===== config.mk =====
export PLATFORM = asap7
export DESIGN_NAME = riscv32_muldiv_seq
export DESIGN_NICKNAME = d
export VERILOG_FILES = /design/src/rtl/riscv32_muldiv_seq.sv
export SDC_FILE = /design/constraint.sdc
export NUM_CORES = 1
export LEC_CHECK = 0
export ABC_AREA = 1
export BUFFER_PORTS_ARGS = -buffer_cell BUFx4_ASAP7_75t_R
export CAP_MARGIN = 20
export CORE_MARGIN = 1.5
export CORE_UTILIZATION = 50
export CORNER = TC
export DETAILED_ROUTE_END_ITERATION = 10
export PLACE_DENSITY = 0.73
export SLEW_MARGIN = 10
export SYNTH_ARGS = -nofsm -noshare
export SYNTH_HDL_FRONTEND = slang
export SYNTH_SLANG_ARGS = --single-unit
export TNS_END_PERCENT = 30

===== constraint.sdc =====
# times in ps, capacitances in fF
create_clock -name clk -period 1025 [get_ports clk]
set_input_delay 51.25 -clock clk [delete_from_list [all_inputs] [get_ports clk]]
set_output_delay 51.25 -clock clk [all_outputs]
set_load 3 [all_outputs]

===== src/rtl/riscv32_muldiv_seq.sv =====
// riscv32_muldiv_seq
// Multi-cycle RV32M sequencer: iterative shift-add multiply and restoring
// divide, one bit per cycle, over one shared 33-bit add/subtract datapath.
// Special divides (divide by zero, signed overflow) skip the iteration phase.
//
// Ports:
//   clk       rising-edge clock
//   rst       synchronous active-high reset (wins over start and flush)
//   start     request, accepted only while ready=1
//   flush     aborts an in-flight op; blocks a same-cycle start
//   op        RV32M funct3 (MUL, MULH, MULHSU, MULHU, DIV, DIVU, REM, REMU)
//   op1_data  rs1 value (multiplicand / dividend)
//   op2_data  rs2 value (multiplier / divisor)
//   ready     high in IDLE and DONE
//   busy      high in CALC and FIX
//   done      one-cycle pulse, result valid
//   result    final value, updated only when FIX completes
module riscv32_muldiv_seq #(
    parameter int XLEN   = 32,
    parameter int OP_LEN = 3,
    parameter int ITER   = 32
) (
    input  logic              clk,
    input  logic              rst,
    input  logic              start,
    input  logic              flush,
    input  logic [OP_LEN-1:0] op,
    input  logic [XLEN-1:0]   op1_data,
    input  logic [XLEN-1:0]   op2_data,
    output logic              ready,
    output logic              busy,
    output logic              done,
    output logic [XLEN-1:0]   result
);

    localparam int CW = $clog2(ITER);

    localparam logic [OP_LEN-1:0] OP_MUL    = 3'b000;
    localparam logic [OP_LEN-1:0] OP_MULH   = 3'b001;
    localparam logic [OP_LEN-1:0] OP_MULHSU = 3'b010;
    localparam logic [OP_LEN-1:0] OP_DIV    = 3'b100;
    localparam logic [OP_LEN-1:0] OP_REM    = 3'b110;

    typedef enum logic [1:0] {
        S_IDLE,
        S_CALC,
        S_FIX,
        S_DONE
    } state_t;

    state_t            state;
    logic [CW-1:0]     cnt;
    logic [OP_LEN-1:0] op_q;
    logic [XLEN-1:0]   hi;       // product high / partial remainder / special result
    logic [XLEN-1:0]   lo;       // multiplier bits / quotient bits
    logic [XLEN-1:0]   opb;      // multiplicand or divisor magnitude
    logic              neg1;
    logic              neg2;
    logic              special;

    function automatic logic [XLEN-1:0] neg_w(input logic [XLEN-1:0] v);
        return (~v) + XLEN'(1);
    endfunction

    function automatic logic [2*XLEN-1:0] neg_dw(input logic [2*XLEN-1:0] v);
        return (~v) + (2*XLEN)'(1);
    endfunction

    // Operand conditioning for the incoming request
    logic            s1, s2, a_neg, b_neg, div_zero, ovf, is_special, accept;
    logic [XLEN-1:0] a_mag, b_mag, spec_val;

    always_comb begin
        s1       = (op == OP_MULH) || (op == OP_MULHSU) || (op == OP_DIV) || (op == OP_REM);
        s2       = (op == OP_MULH) || (op == OP_DIV) || (op == OP_REM);
        a_neg    = s1 && op1_data[XLEN-1];
        b_neg    = s2 && op2_data[XLEN-1];
        a_mag    = a_neg ? neg_w(op1_data) : op1_data;
        b_mag    = b_neg ? neg_w(op2_data) : op2_data;
        div_zero = op[2] && (op2_data == '0);
        ovf      = ((op == OP_DIV) || (op == OP_REM)) &&
                   (op1_data == {1'b1, {(XLEN-1){1'b0}}}) && (op2_data == '1);
        is_special = div_zero || ovf;
        // op[1] separates remainder ops from quotient ops within the divide group
        if (div_zero)
            spec_val = op[1] ? op1_data : '1;
        else
            spec_val = op[1] ? '0 : {1'b1, {(XLEN-1){1'b0}}};
        accept = start && !flush && ((state == S_IDLE) || (state == S_DONE));
    end

    // Shared 33-bit adder: add for multiply, subtract (a + ~b + 1) for divide
    logic          is_div;
    logic [XLEN:0] shifted, add_a, add_b, sum;

    always_comb begin
        is_div  = op_q[2];
        shifted = {hi, lo[XLEN-1]};
        add_a   = is_div ? shifted : {1'b0, hi};
        if (is_div)
            add_b = ~{1'b0, opb};
        else
            add_b = lo[0] ? {1'b0, opb} : '0;
        sum = add_a + add_b + {{XLEN{1'b0}}, is_div};
    end

    // Sign correction and result select
    logic [2*XLEN-1:0] prod;
    logic [XLEN-1:0]   quo, rem, fix_res;

    always_comb begin
        prod = {hi, lo};
        if (neg1 ^ neg2)
            prod = neg_dw(prod);
        quo = (neg1 ^ neg2) ? neg_w(lo) : lo;
        rem = neg1 ? neg_w(hi) : hi;
        case (op_q)
            OP_MUL:                 fix_res = prod[XLEN-1:0];
            3'b001, 3'b010, 3'b011: fix_res = prod[2*XLEN-1:XLEN];
            3'b100, 3'b101:         fix_res = quo;
            default:                fix_res = rem;
        endcase
        if (special)
            fix_res = hi;
    end

    always_ff @(posedge clk) begin
        if (rst) begin
            state  <= S_IDLE;
            cnt    <= '0;
            result <= '0;
        end else begin
            case (state)
                S_IDLE, S_DONE: begin
                    if (accept) begin
                        op_q    <= op;
                        neg1    <= a_neg;
                        neg2    <= b_neg;
                        special <= is_special;
                        opb     <= is_special ? '0 : b_mag;
                        cnt     <= '0;
                        if (is_special) begin
                            hi    <= spec_val;
                            lo    <= '0;
                            state <= S_FIX;
                        end else begin
                            // multiply: lo holds the multiplier, opb the multiplicand
                            // divide:   lo holds the dividend,   opb the divisor
                            hi    <= '0;
                            lo    <= op[2] ? a_mag : b_mag;
                            opb   <= op[2] ? b_mag : a_mag;
                            state <= S_CALC;
                        end
                    end else begin
                        state <= S_IDLE;
                    end
                end
                S_CALC: begin
                    if (flush) begin
                        state <= S_IDLE;
                    end else begin
                        if (is_div) begin
                            // sum[XLEN] is the sign of the trial subtraction
                            if (!sum[XLEN]) begin
                                hi <= sum[XLEN-1:0];
                                lo <= {lo[XLEN-2:0], 1'b1};
                            end else begin
                                hi <= shifted[XLEN-1:0];
                                lo <= {lo[XLEN-2:0], 1'b0};
                            end
                        end else begin
                            hi <= sum[XLEN:1];
                            lo <= {sum[0], lo[XLEN-1:1]};
                        end
                        if (cnt == CW'(ITER - 1))
                            state <= S_FIX;
                        else
                            cnt <= cnt + CW'(1);
                    end
                end
                S_FIX: begin
                    if (flush) begin
                        state <= S_IDLE;
                    end else begin
                        result <= fix_res;
                        state  <= S_DONE;
                    end
                end
                default: state <= S_IDLE;
            endcase
        end
    end

    assign ready = (state == S_IDLE) || (state == S_DONE);
    assign busy  = (state == S_CALC) || (state == S_FIX);
    assign done  = (state == S_DONE);

endmodule


# After elaboration in Yosys (flattened, before gate mapping)
# Cells that the tools add are included.
[totals]
word_cells = 111
reg_bits = 141
[op_classes]
n_eq_ne = 19
mux = 37
n_reduce_logical = 28
add_sub_neg = 8
n_bitwise = 9
[op_table]
columns = ["op", "n"]
rows = [
  ["32-bit 2-to-1 mux", 20],
  ["32-bit by 1-bit adder with 32-bit output, second input constant", 4],
  ["32-bit inverter", 4],
  ["32-bit one-hot mux with 2 select lines", 2],
  ["32-bit one-hot mux with 3 select lines", 1],
  ["33-bit 2-to-1 mux", 2],
  ["64-bit by 1-bit adder with 64-bit output, second input constant", 1],
  ["32-bit == test, second input constant", 2],
  ["64-bit 2-to-1 mux", 1],
  ["64-bit inverter", 1],
  ["33-bit by 1-bit adder with 33-bit output", 1],
  ["33-bit adder", 1],
  ["32-bit inverter with 33-bit output", 1],
  ["32-bit logical NOT", 1],
  ["5-bit 2-to-1 mux", 3],
  ["3-bit == test, second input constant", 4],
  ["2-bit 2-to-1 mux", 5],
  ["5-bit one-hot mux with 2 select lines", 1],
  ["3-bit by 2-bit == test with 1-bit output, second input constant", 3],
  ["1-bit logical OR", 9],
  ["4-bit AND reduction", 2],
  ["1-bit logical AND", 7],
  ["3-bit by 1-bit == test with 1-bit output, second input constant", 2],
  ["2-bit != test, second input constant", 3],
  ["other kinds (17)", 20],
]

# Longest topological paths before layout
# Gate-level depths: netlist of run 1.
[depth]
ltp_word = 10
mapped_depth = 22

# Least setup slack after synthesis of run 1
# Ideal clock, no wire load.
[synth_path]
path_type = "reg-to-reg"
from = "register op_q[2]"
to = "register hi[14]"
required_ps = 1003.9
path_slack_ps = 421.1
arrival_time_ps = 582.8
path_stages_with_launch = 23
path_cell_list = "DFFHQNx1 BUFx6f INVx8 BUFx6f BUFx2 BUFx2 BUFx2 FAx1 INVx1 FAx1 INVx1 NAND3x1 OAI21x1 NAND2x1 AOI21x1 OAI21x1 NAND3x2 NAND2x2 NOR2x2 BUFx12f AOI21x1 OAI21x1 AOI21x1"
[synth_between]
elab_chain_cells = 7
[synth_rtl]
columns = ["item", "line", "source"]
rows = [
  ["start: declaration", "53", "logic [OP_LEN-1:0] op_q;"],
  ["start signal: assignment", "136", "op_q <= op;"],
  ["33-bit 2-to-1 mux", "100", "if (is_div)"],
  ["net add_b[32]", "94", "logic [XLEN:0] shifted, add_a, add_b, sum;"],
  ["33-bit adder", "104", "sum = add_a + add_b + {{XLEN{1'b0}}, is_div};"],
  ["33-bit by 1-bit adder with 33-bit output", "104", ""],
  ["32-bit 2-to-1 mux", "164", "if (!sum[XLEN]) begin"],
  ["32-bit 2-to-1 mux", "162", "if (is_div) begin"],
  ["32-bit 2-to-1 mux", "159", "if (flush) begin"],
  ["32-bit one-hot mux with 2 select lines", "133", "case (state)"],
  ["end signal: assignment", "165", "hi <= sum[XLEN-1:0];"],
  ["end signal: assignment", "168", "hi <= shifted[XLEN-1:0];"],
  ["end signal: assignment", "172", "hi <= sum[XLEN:1];"],
  ["end: declaration", "54", "logic [XLEN-1:0] hi;"],
]
# The timed path passes the listed nets, and every way through them passes these cells. The select of a mux whose other input is x is not followed.
# A chain may end at the register's enable or synchronous reset.

# Worst setup path after layout of run 1
[layout_path]
from = "register op_q[2]"
to = "register hi[11]"
[layout_between]
elab_chain_cells = 7
[layout_rtl]
columns = ["item", "line"]
rows = [
  ["33-bit 2-to-1 mux, on equally long branches", "99, 100"],
  ["33-bit adder", "104"],
  ["33-bit by 1-bit adder with 33-bit output", "104"],
  ["32-bit 2-to-1 mux", "164"],
  ["32-bit 2-to-1 mux (*)", "162"],
  ["32-bit 2-to-1 mux (*)", "159"],
  ["32-bit one-hot mux with 2 select lines (*)", "133"],
]
# Mark *: on every way between the ends. The rest lies on a longest branch, timed or not. The select of a mux whose other input is x is not followed.

==> results.json, run 1 <==
{
  "status": "finished clean",
  "dominantRegCellSynth": "DFFHQNx1",
  "multiInputGateArea_um2": 208,
  "port_buffers": 105,
  "path_cells": "INVx8 > NOR2x2 > AO21x1 > FAx1 > INVx1 > FAx1 > NOR2x1 > AOI21x1 > OAI21x1 > NAND2x1 > AOI21x1 > OAI21x1 > AOI21x1 > INVx1 > OA21x2 > NAND2x1 > AOI21x1",
  "setup_violations": 0,
  "syn_to_final_growth_pct": 3.92,
  "critPathKind": "reg2reg",
  "h-tree-depth": 4,
  "clock-sinks": 141,
  "final_nets": 2617,
  "cts.path.max_buffers": 2,
  "n_antenna_cell": 0,
  "grt_max_degree": 105,
  "grt_setup_unrepaired": "false",
  "fin_skew_ps": 13.5,
  "period_share": 0.806,
  "dr.first_iter.drc_count": 461,
  "pre_cts_ws_ps": 228,
  "via_count": 22500,
  "ctsResizeCount": 0,
  "tightest_slew_ps": 258,
  "slowest_stage": "DFFHQNx3",
  "grt_pass1_wl_mm": 11.3,
  "synth_area_um2": 275,
  "maxCapViolCount": 0,
  "drv_slew": 0,
  "coreArea_um2": 543,
  "utilization": 0.526,
  "seq_area_um2": 41.1,
  "yosysWarnings": 1,
  "post-route-drc-count": 0,
  "hold_ws_ps": 6.37,
  "track_usage": 0.129,
  "syn_inst": 2565,
  "finalPower_mw": 1.50,
  "fmax_ghz": 1.21,
  "dr.pass1.iters": 4,
  "dp.cells": 2697,
  "reg2reg_slack_ps": 199,
  "fill_cells": 2893,
  "endpoint_kind": "register",
  "p_per_area_nw_per_um2": 5260,
  "cp_top_family": "compound AO/OA/AOI/OAI gates",
  "finalHoldViolations": 0,
  "drt-total-wl_mm": 7.61,
  "max_stage_delay_ps": 121,
  "hpwl_mm": 6.19,
  "irDropWorstVdd_mv": 1.72,
  "worstPathArrival_ps": 889,
  "grt_pass1_vias": 19800,
  "ant_nets": 0,
  "crit_required_ps": 1087,
  "layout-drive-gt1-share": 0.248,
  "min_path_type": "in2reg",
  "ys_seq_area_frac": 0.150,
  "leakagePower_nw": 233,
  "cp-start-kind": "register",
  "cts_buffers": 17,
  "tns_ps": 0,
  "synth_nets": 2638,
  "min_period_ps": 826,
  "cpMostUsedCell": "AOI21x1",
  "ctsHoldBuffers": 0,
  "yosysUniqueCellTypes": 42,
  "postPlaceCellArea_um2": 278,
  "start_util": 0.506,
  "async_reset_ff_frac": 0,
  "cts_tree": "built",
  "wire_per_inst_um": 2.79,
  "vias_per_cell": 8.24,
  "slew-limit-headroom": 0.193,
  "finalNonFillerCells": 2729,
  "die_y_um": 26.4,
  "gp_congestion": 0.666,
  "ys_ff_latch": 141,
  "final_cell_area_um2": 286,
  "avgSynthCellArea_um2": 0.107,
  "overflow": 0,
  "insertion_delay_ps": 87,
  "finalWorstSetupSlack_ps": 199,
  "dieArea_um2": 699,
  "root_buffer": "BUFx8",
  "io_pins": 106,
  "fp-row-count": 86,
  "worst-path-buf-inv": 3,
  "cp_max_fo": 78,
  "clk_pin_slew_worst_paths_ps": 13,
  "die_width_um": 26.4,
  "postCtsSetupBuffers": 0
}
==> layout make-up <==
cell class | count | area share
clock buffer | 25 | 0.0236
clock inverter | 7 | 0.00204
inverter | 284 | 0.0445
multi-input combinational | 1984 | 0.727
sequential | 141 | 0.144
tap | 172 | 0.0176
timing repair buffer | 116 | 0.0413
==> final timing paths <==
check | endpoint | startpoint | depth (start not counted)
worst max-delay path | hi[11] | op_q[2] | 17
worst min-delay path | op_q[0] | op[0] | 2
worst max register to register | hi[11] | op_q[2] | 17
worst min register to register | lo[4] | lo[4] | 1
==> logic make-up (layout without fill, tap and decap cells) <==
| family | Yosys count | in the layout | share of synthesized area |
|---|---|---|---|
| AO/OA/AOI/OAI | 876 | 876 | 0.344 |
| XOR/XNOR | 161 | 161 | 0.0940 |
| adder cells (fa/ha/maj) | 2 | 2 | 0.00149 |
| buffers and inverters | 440 | 432 | 0.0950 |
| flip-flops | 141 | 141 | 0.150 |
| AND/OR/NAND/NOR | 945 | 945 | 0.316 |
==> routing by layer <==
metal / track usage / routed length, um / part of all wire
M7: 0.00183 / 15 / 0.0020
M6: 0.0000880 / 2 / 0.00026
M5: 0.0258 / 182 / 0.024
M4: 0.0386 / 904 / 0.12
M3: 0.269 / 3800 / 0.50
M2: 0.286 / 2710 / 0.36
==> Yosys cell counts (18+ instances only) <==
| cell type | n | share of area |
|---|---|---|
| NAND3x1 | 25 | 0.015 |
| OR3x1 | 37 | 0.012 |
| NAND2x1 | 254 | 0.081 |
| AO221x1 | 24 | 0.013 |
| BUFx2 | 129 | 0.034 |
| AOI21x1 | 221 | 0.094 |
| AOI22x1 | 18 | 0.0096 |
| OA21x2 | 135 | 0.050 |
| XNOR2x2 | 34 | 0.020 |
| NOR2x1 | 301 | 0.096 |
| AND3x1 | 108 | 0.034 |
| INVx1 | 277 | 0.044 |
| AND4x1 | 25 | 0.0093 |
| XOR2x2 | 126 | 0.074 |
| AND2x2 | 150 | 0.048 |
| AO21x1 | 261 | 0.083 |
| DFFHQNx1 | 141 | 0.15 |
| OAI21x1 | 191 | 0.081 |
==> worst register-to-register path, delay by kind of cell, from the launching register on <==
family,cells,stage delay (ps)
buffers and inverters,3,230
DFF,1,121
and+or+nand+nor,4,121
AOI/OAI and AO/OA,8,252
adders and majority gates,2,82
==> where the power goes <==
group / leakage [nW] / switching (mW) / internal [mW] / total, mW
Clock: 11.1 / 0.0787 / 0.141 / 0.219
Sequential: 32.0 / 0.0725 / 0.215 / 0.288
Combinational: 190 / 0.595 / 0.399 / 0.994
==> registers in the layout, indices dropped and copies added, names as in the netlist <==
signal	count
hi	32
lo	32
opb	32
result	32
cnt	5
op_q	3
state	2
neg1	1
neg2	1
special	1
==> placed cells by master, fill, tap and decap left out, drive strengths merged <==
| cell type | instances |
|---|---|
| AND2 | 150 |
| AND3 | 108 |
| AND4 | 25 |
| AND5 | 8 |
| AO21 | 261 |
| AO22 | 4 |
| AO221 | 24 |
| AOI21 | 221 |
| AOI211 | 5 |
| AOI22 | 18 |
| AOI221 | 1 |
| BUF | 141 |
| DFFHQN | 141 |
| FA | 2 |
| INV | 291 |
| NAND2 | 262 |
| NAND3 | 26 |
| NOR2 | 308 |
| NOR3 | 7 |
| OA21 | 135 |
| OA211 | 10 |
| OAI21 | 191 |
| OAI22 | 6 |
| OR2 | 3 |
| OR3 | 37 |
| OR4 | 10 |
| OR5 | 1 |
| XNOR2 | 35 |
| XOR2 | 126 |
Power figures use the tool's default switching activity.
==> run 2: changes to the inputs <==
PLACE_DENSITY = 0.76   (was 0.73)
clock period = 690 ps   (was 1025 ps; I/O delays follow)
==> run 2 against run 1 <==
Flip-flop and latch count stayed put. Non-clock buffer count is 19 higher. Highest routed layer is now M5. Clock-buffer cell count is 2 higher. Register-to-register slack worse by 160 ps. Largest power group unchanged. Sequential share of layout area is 0.12 points lower. Combinational power is 50% higher.
==> results.json, run 2 (synthesis gave the netlist of run 1 again) <==
{
  "status": "finished clean",
  "overflow": 0,
  "vias_per_cell": 8.20,
  "finalNonFillerCells": 2747,
  "post-route-drc-count": 0,
  "grt_setup_unrepaired": "false",
  "coreArea_um2": 543,
  "maxCapViolCount": 0,
  "clk_pin_slew_worst_paths_ps": 13,
  "layout-drive-gt1-share": 0.253,
  "irDropWorstVdd_mv": 2.78,
  "slowest_stage": "DFFHQNx3",
  "start_util": 0.506,
  "endpoint_kind": "register",
  "path_cells": "BUFx6f > NAND2x1 > OAI21x1 > XNOR2x2 > NOR2x1 > NAND2x1 > NOR2x2 > NAND2x1 > AOI21x1 > OAI21x1 > AOI21x1 > INVx1 > OA21x2 > NAND2x1 > AOI21x1",
  "cts_buffers": 17,
  "top_layer_used": "M5",
  "grt_pass1_wl_mm": 11.1,
  "cp_top_family": "simple AND/OR/NAND/NOR gates",
  "tns_ps": 0,
  "p_per_area_nw_per_um2": 7860,
  "fill_cells": 2797,
  "crit_required_ps": 752,
  "root_buffer": "BUFx8",
  "dieArea_um2": 699,
  "leakagePower_nw": 237,
  "setup_violations": 0,
  "dr_wl_m4_um": 931,
  "fin_skew_ps": 9.47,
  "fmax_ghz": 1.54,
  "insertion_delay_ps": 83,
  "crit_cells": 15,
  "route.layer.m2.wl_mm": 2.59,
  "clock-sinks": 141,
  "cts.path.max_buffers": 2,
  "final_common_cell": "NOR2x1",
  "slew-limit-headroom": 0.250,
  "ant_nets": 0,
  "worstPathArrival_ps": 709,
  "cp-start-kind": "register",
  "hpwl_mm": 6.17,
  "syn_to_final_growth_pct": 4.78,
  "wire_per_inst_um": 2.74,
  "wl_m3_mm": 3.78,
  "final_nets": 2636,
  "postCtsSetupBuffers": 0,
  "h-tree-depth": 4,
  "gp_congestion": 0.660,
  "die_y_um": 26.4,
  "dr.pass1.iters": 4,
  "dr.first_iter.drc_count": 419,
  "drv_slew": 0,
  "r2r_cells": 15,
  "min_path_type": "in2reg",
  "via_count": 22500,
  "period_share": 0.939,
  "fp-row-count": 86,
  "whs_endpoint": "op_q[0]",
  "dp.cells": 2710,
  "grt_pass1_vias": 19700,
  "critPathKind": "reg2reg",
  "port_buffers": 105,
  "min_from": "op[0]",
  "layout_common_cells": "NOR2x1, INVx1, AO21x1",
  "io_pins": 106,
  "track_usage": 0.126,
  "drt-total-wl_mm": 7.53,
  "cp_max_fo": 92,
  "grt_max_degree": 101,
  "hold_ws_ps": 7.22,
  "die_width_um": 26.4,
  "cpMostUsedCell": "NAND2x1",
  "finalHoldViolations": 0,
  "pre_cts_ws_ps": 61.3,
  "reg2reg_slack_ps": 42,
  "cts_tree": "built",
  "min_path_cells": 3,
  "n_antenna_cell": 0,
  "max_stage_delay_ps": 92,
  "r2r-start": "op_q[2]",
  "worst-path-buf-inv": 2,
  "r2r_end": "hi[11]",
  "tightest_slew_ps": 240,
  "finalWorstSetupSlack_ps": 42.4,
  "min_period_ps": 648
}
-- run 2: cell count changes in the layout (fill, tap and decap cells not counted), sizes merged --
| cell | previous run | this run |
|---|---|---|
| BUF | 141 | 162 |
| INV | 291 | 288 |
-- run 2: per-layer routing --
metal	vias up	track usage
M1	8499	-
M2	12200	0.280
M3	1648	0.267
M4	170	0.0341
M5	0	0.0280
M6	0	0
M7	-	0
-- run 2: area by class of cell --
class	instances	area, um^2	area share
inverter	284	12.7	0.0441
clock inverter	4	0.350	0.00122
tap	172	5.02	0.0174
timing repair buffer	135	13.5	0.0468
multi-input combinational	1984	208	0.721
sequential	141	41.1	0.143
clock buffer	27	7.65	0.0266
-- run 2: how the worst max path moves through the flow --
stage | from | endpoint
final | op_q[2] | hi[11]
after global routing | op_q[2] | hi[11]
after CTS | op_q[2] | hi[11]
after detailed placement | op_q[2] | hi[3]
after global placement | op_q[2] | hi[3]
after floorplan | op_q[2] | hi[14]
-- run 2: through the flow --
step | power [mW] | area (um^2) | util
6_report | 2.26 | 288 | 0.530
5_1_grt | 2.32 | 288 | 0.530
4_1_cts | 2.24 | 288 | 0.530
3_5_place_dp | 1.89 | 279 | 0.515
3_3_place_gp | 1.87 | 279 | 0.515
2_1_floorplan | 1.73 | 275 | -
-- run 2: repair_timing --
item                                   CTS  global route
gates resized for setup                  0             0
endpoints found under the hold margin    8             0
hold buffers                             6             0
-- run 2: power by group --
group          leakage, nW  total [mW]  switching (mW)  internal, mW
logic                  193        1.49           0.894         0.596
registers             32.0       0.418          0.0981         0.319
clock network         12.4       0.354           0.117         0.237
-- run 2: tightest hold or removal path, cell delays in order --
cell and delay (ps):
BUFx2 15, BUFx4 28, AO21x1 23
==> run 3: changes to the inputs <==
CELL_PAD_IN_SITES_DETAIL_PLACEMENT = 1   (was unset)
CELL_PAD_IN_SITES_GLOBAL_PLACEMENT = 1   (was unset)
CORE_UTILIZATION = 44   (was 50)
PLACE_DENSITY = 0.84   (was 0.76)
==> run 3 against run 2 <==
The run now ends with negative setup slack unresolved. Setup slack worse by 46 ps. Sequential power grew 1%. Total power is 0.62% higher. Utilization down 6.5 points. Largest power group unchanged. Highest routed layer is now M6.
==> results.json, run 3 (synthesis gave the netlist of run 1 again) <==
{
  "fmax_ghz": 1.44,
  "gp_congestion": 0.648,
  "period_share": 1.00,
  "fin_skew_ps": 8.87,
  "layout_common_cells": "NOR2x1, INVx1, AO21x1",
  "die_y_um": 28.0,
  "violations": "negative setup slack",
  "grt_pass1_wl_mm": 12.4,
  "drt-total-wl_mm": 8.42,
  "cts_buffers": 17,
  "start_util": 0.443,
  "post-route-drc-count": 0,
  "clock-sinks": 141,
  "setup_violations": 6,
  "maxCapViolCount": 0,
  "finalWorstSetupSlack_ps": -3.33,
  "cp_max_fo": 102,
  "endpoint_kind": "register",
  "dr.pass1.iters": 4,
  "port_buffers": 105,
  "r2r_cells": 16,
  "fp-row-count": 92,
  "syn_to_final_growth_pct": 4.99,
  "n_antenna_cell": 0,
  "status": "finished with violations",
  "min_path_type": "in2reg",
  "postCtsSetupBuffers": 0,
  "tns_ps": -10.6,
  "p_per_area_nw_per_um2": 7890,
  "finalNonFillerCells": 2760,
  "hold_ws_ps": 3.34,
  "min_period_ps": 693,
  "h-tree-depth": 4,
  "irDropWorstVdd_mv": 2.49,
  "grt_pass1_vias": 20900,
  "grt_max_degree": 103,
  "track_usage": 0.126,
  "overflow": 0,
  "die_width_um": 28.0,
  "hpwl_mm": 6.81,
  "min_path_cells": 3,
  "dp.cells": 2724,
  "via_count": 23100,
  "layout-drive-gt1-share": 0.253,
  "final_nets": 2636,
  "coreArea_um2": 620,
  "cts.path.max_buffers": 2,
  "crit_required_ps": 757,
  "io_pins": 106,
  "finalHoldViolations": 0,
  "leakagePower_nw": 237,
  "vias_per_cell": 8.36,
  "cp-start-kind": "register",
  "root_buffer": "BUFx8",
  "tightest_slew_ps": 312,
  "wire_per_inst_um": 3.05,
  "clk_pin_slew_worst_paths_ps": 15,
  "insertion_delay_ps": 85,
  "drv_slew": 0,
  "slew-limit-headroom": 0.0253,
  "ant_nets": 0,
  "grt_setup_unrepaired": "false",
  "cts_tree": "built",
  "final_common_cell": "NOR2x1",
  "dieArea_um2": 783,
  "critPathKind": "reg2reg",
  "worstPathArrival_ps": 760,
  "dr.first_iter.drc_count": 445
}
run 3: changes by cell type in the layout (fill, tap and decap cells not counted), moves of 2 or more:
cell          before  now
BUFx2              7    3
BUFx3             20   24
BUFx6f             4    2
CKINVDCx5p33       0    2
INVx6              0    2
run 3: path summary, 6_finish.rpt:
path | startpoint | end | slack, ps
worst min register to register | lo[4] | lo[4] | 60
worst max register to register | op_q[2] | hi[27] | -3
worst min-delay path | op[0] | op_q[0] | 3
worst max-delay path | op_q[2] | hi[27] | -3
run 3: what timing repair did:
action,4_1_cts,5_1_grt
hold buffers,2,0
endpoints found under the hold margin,2,0
setup endpoints to repair,0,8
resized for setup,0,0
run 3: critical path: stages (launching register included):
cell and delay, ps:
DFFHQNx3 89, BUFx6f 50, NAND2x1 62, OAI21x1 31, XNOR2x2 45, NOR2x1 22, NAND2x1 42, INVx2 14
NAND2x1 22, NOR2x1 17, OAI21x1 15, NAND3x2 20, NAND2x2 19, NOR2x2 58, NAND2x1 45, NAND3x1 16
AOI21x1 14
run 3: layout make-up:
class,count,area (um^2)
Clock inverter,7,1.15
Tap cell,184,5.37
Sequential cell,141,41.1
Timing Repair Buffer,134,13.7
Multi-Input combinational cell,1985,208
Inverter,284,12.7
Clock buffer,25,6.78
Fill cell,4337,331
run 3: stage by stage:
stage	cell area [um^2]	util	worst slack, ps	power [mW]
after CTS	288	0.465	32.5	2.25
after detailed placement	280	0.452	32.9	1.91
after global routing	288	0.465	5.80	2.33
final	288	0.465	-3.33	2.28
after floorplan	275	-	86.1	1.73
after global placement	280	0.452	45.7	1.89
run 3: per-layer routing:
metal / GRT usage / wire length [um] / part of all wire
M7: 0 / 0 / 0
M6: 0 / 5 / 0.00059
M5: 0.0199 / 149 / 0.018
M4: 0.0359 / 902 / 0.11
M3: 0.269 / 4320 / 0.51
M2: 0.282 / 3040 / 0.36
run 3: power by group:
| group | switching (mW) | internal (mW) | leakage, nW | total (mW) |
|---|---|---|---|---|
| clock | 0.124 | 0.212 | 11.5 | 0.336 |
| combinational | 0.919 | 0.598 | 193 | 1.52 |
| sequential | 0.103 | 0.319 | 32.0 | 0.422 |
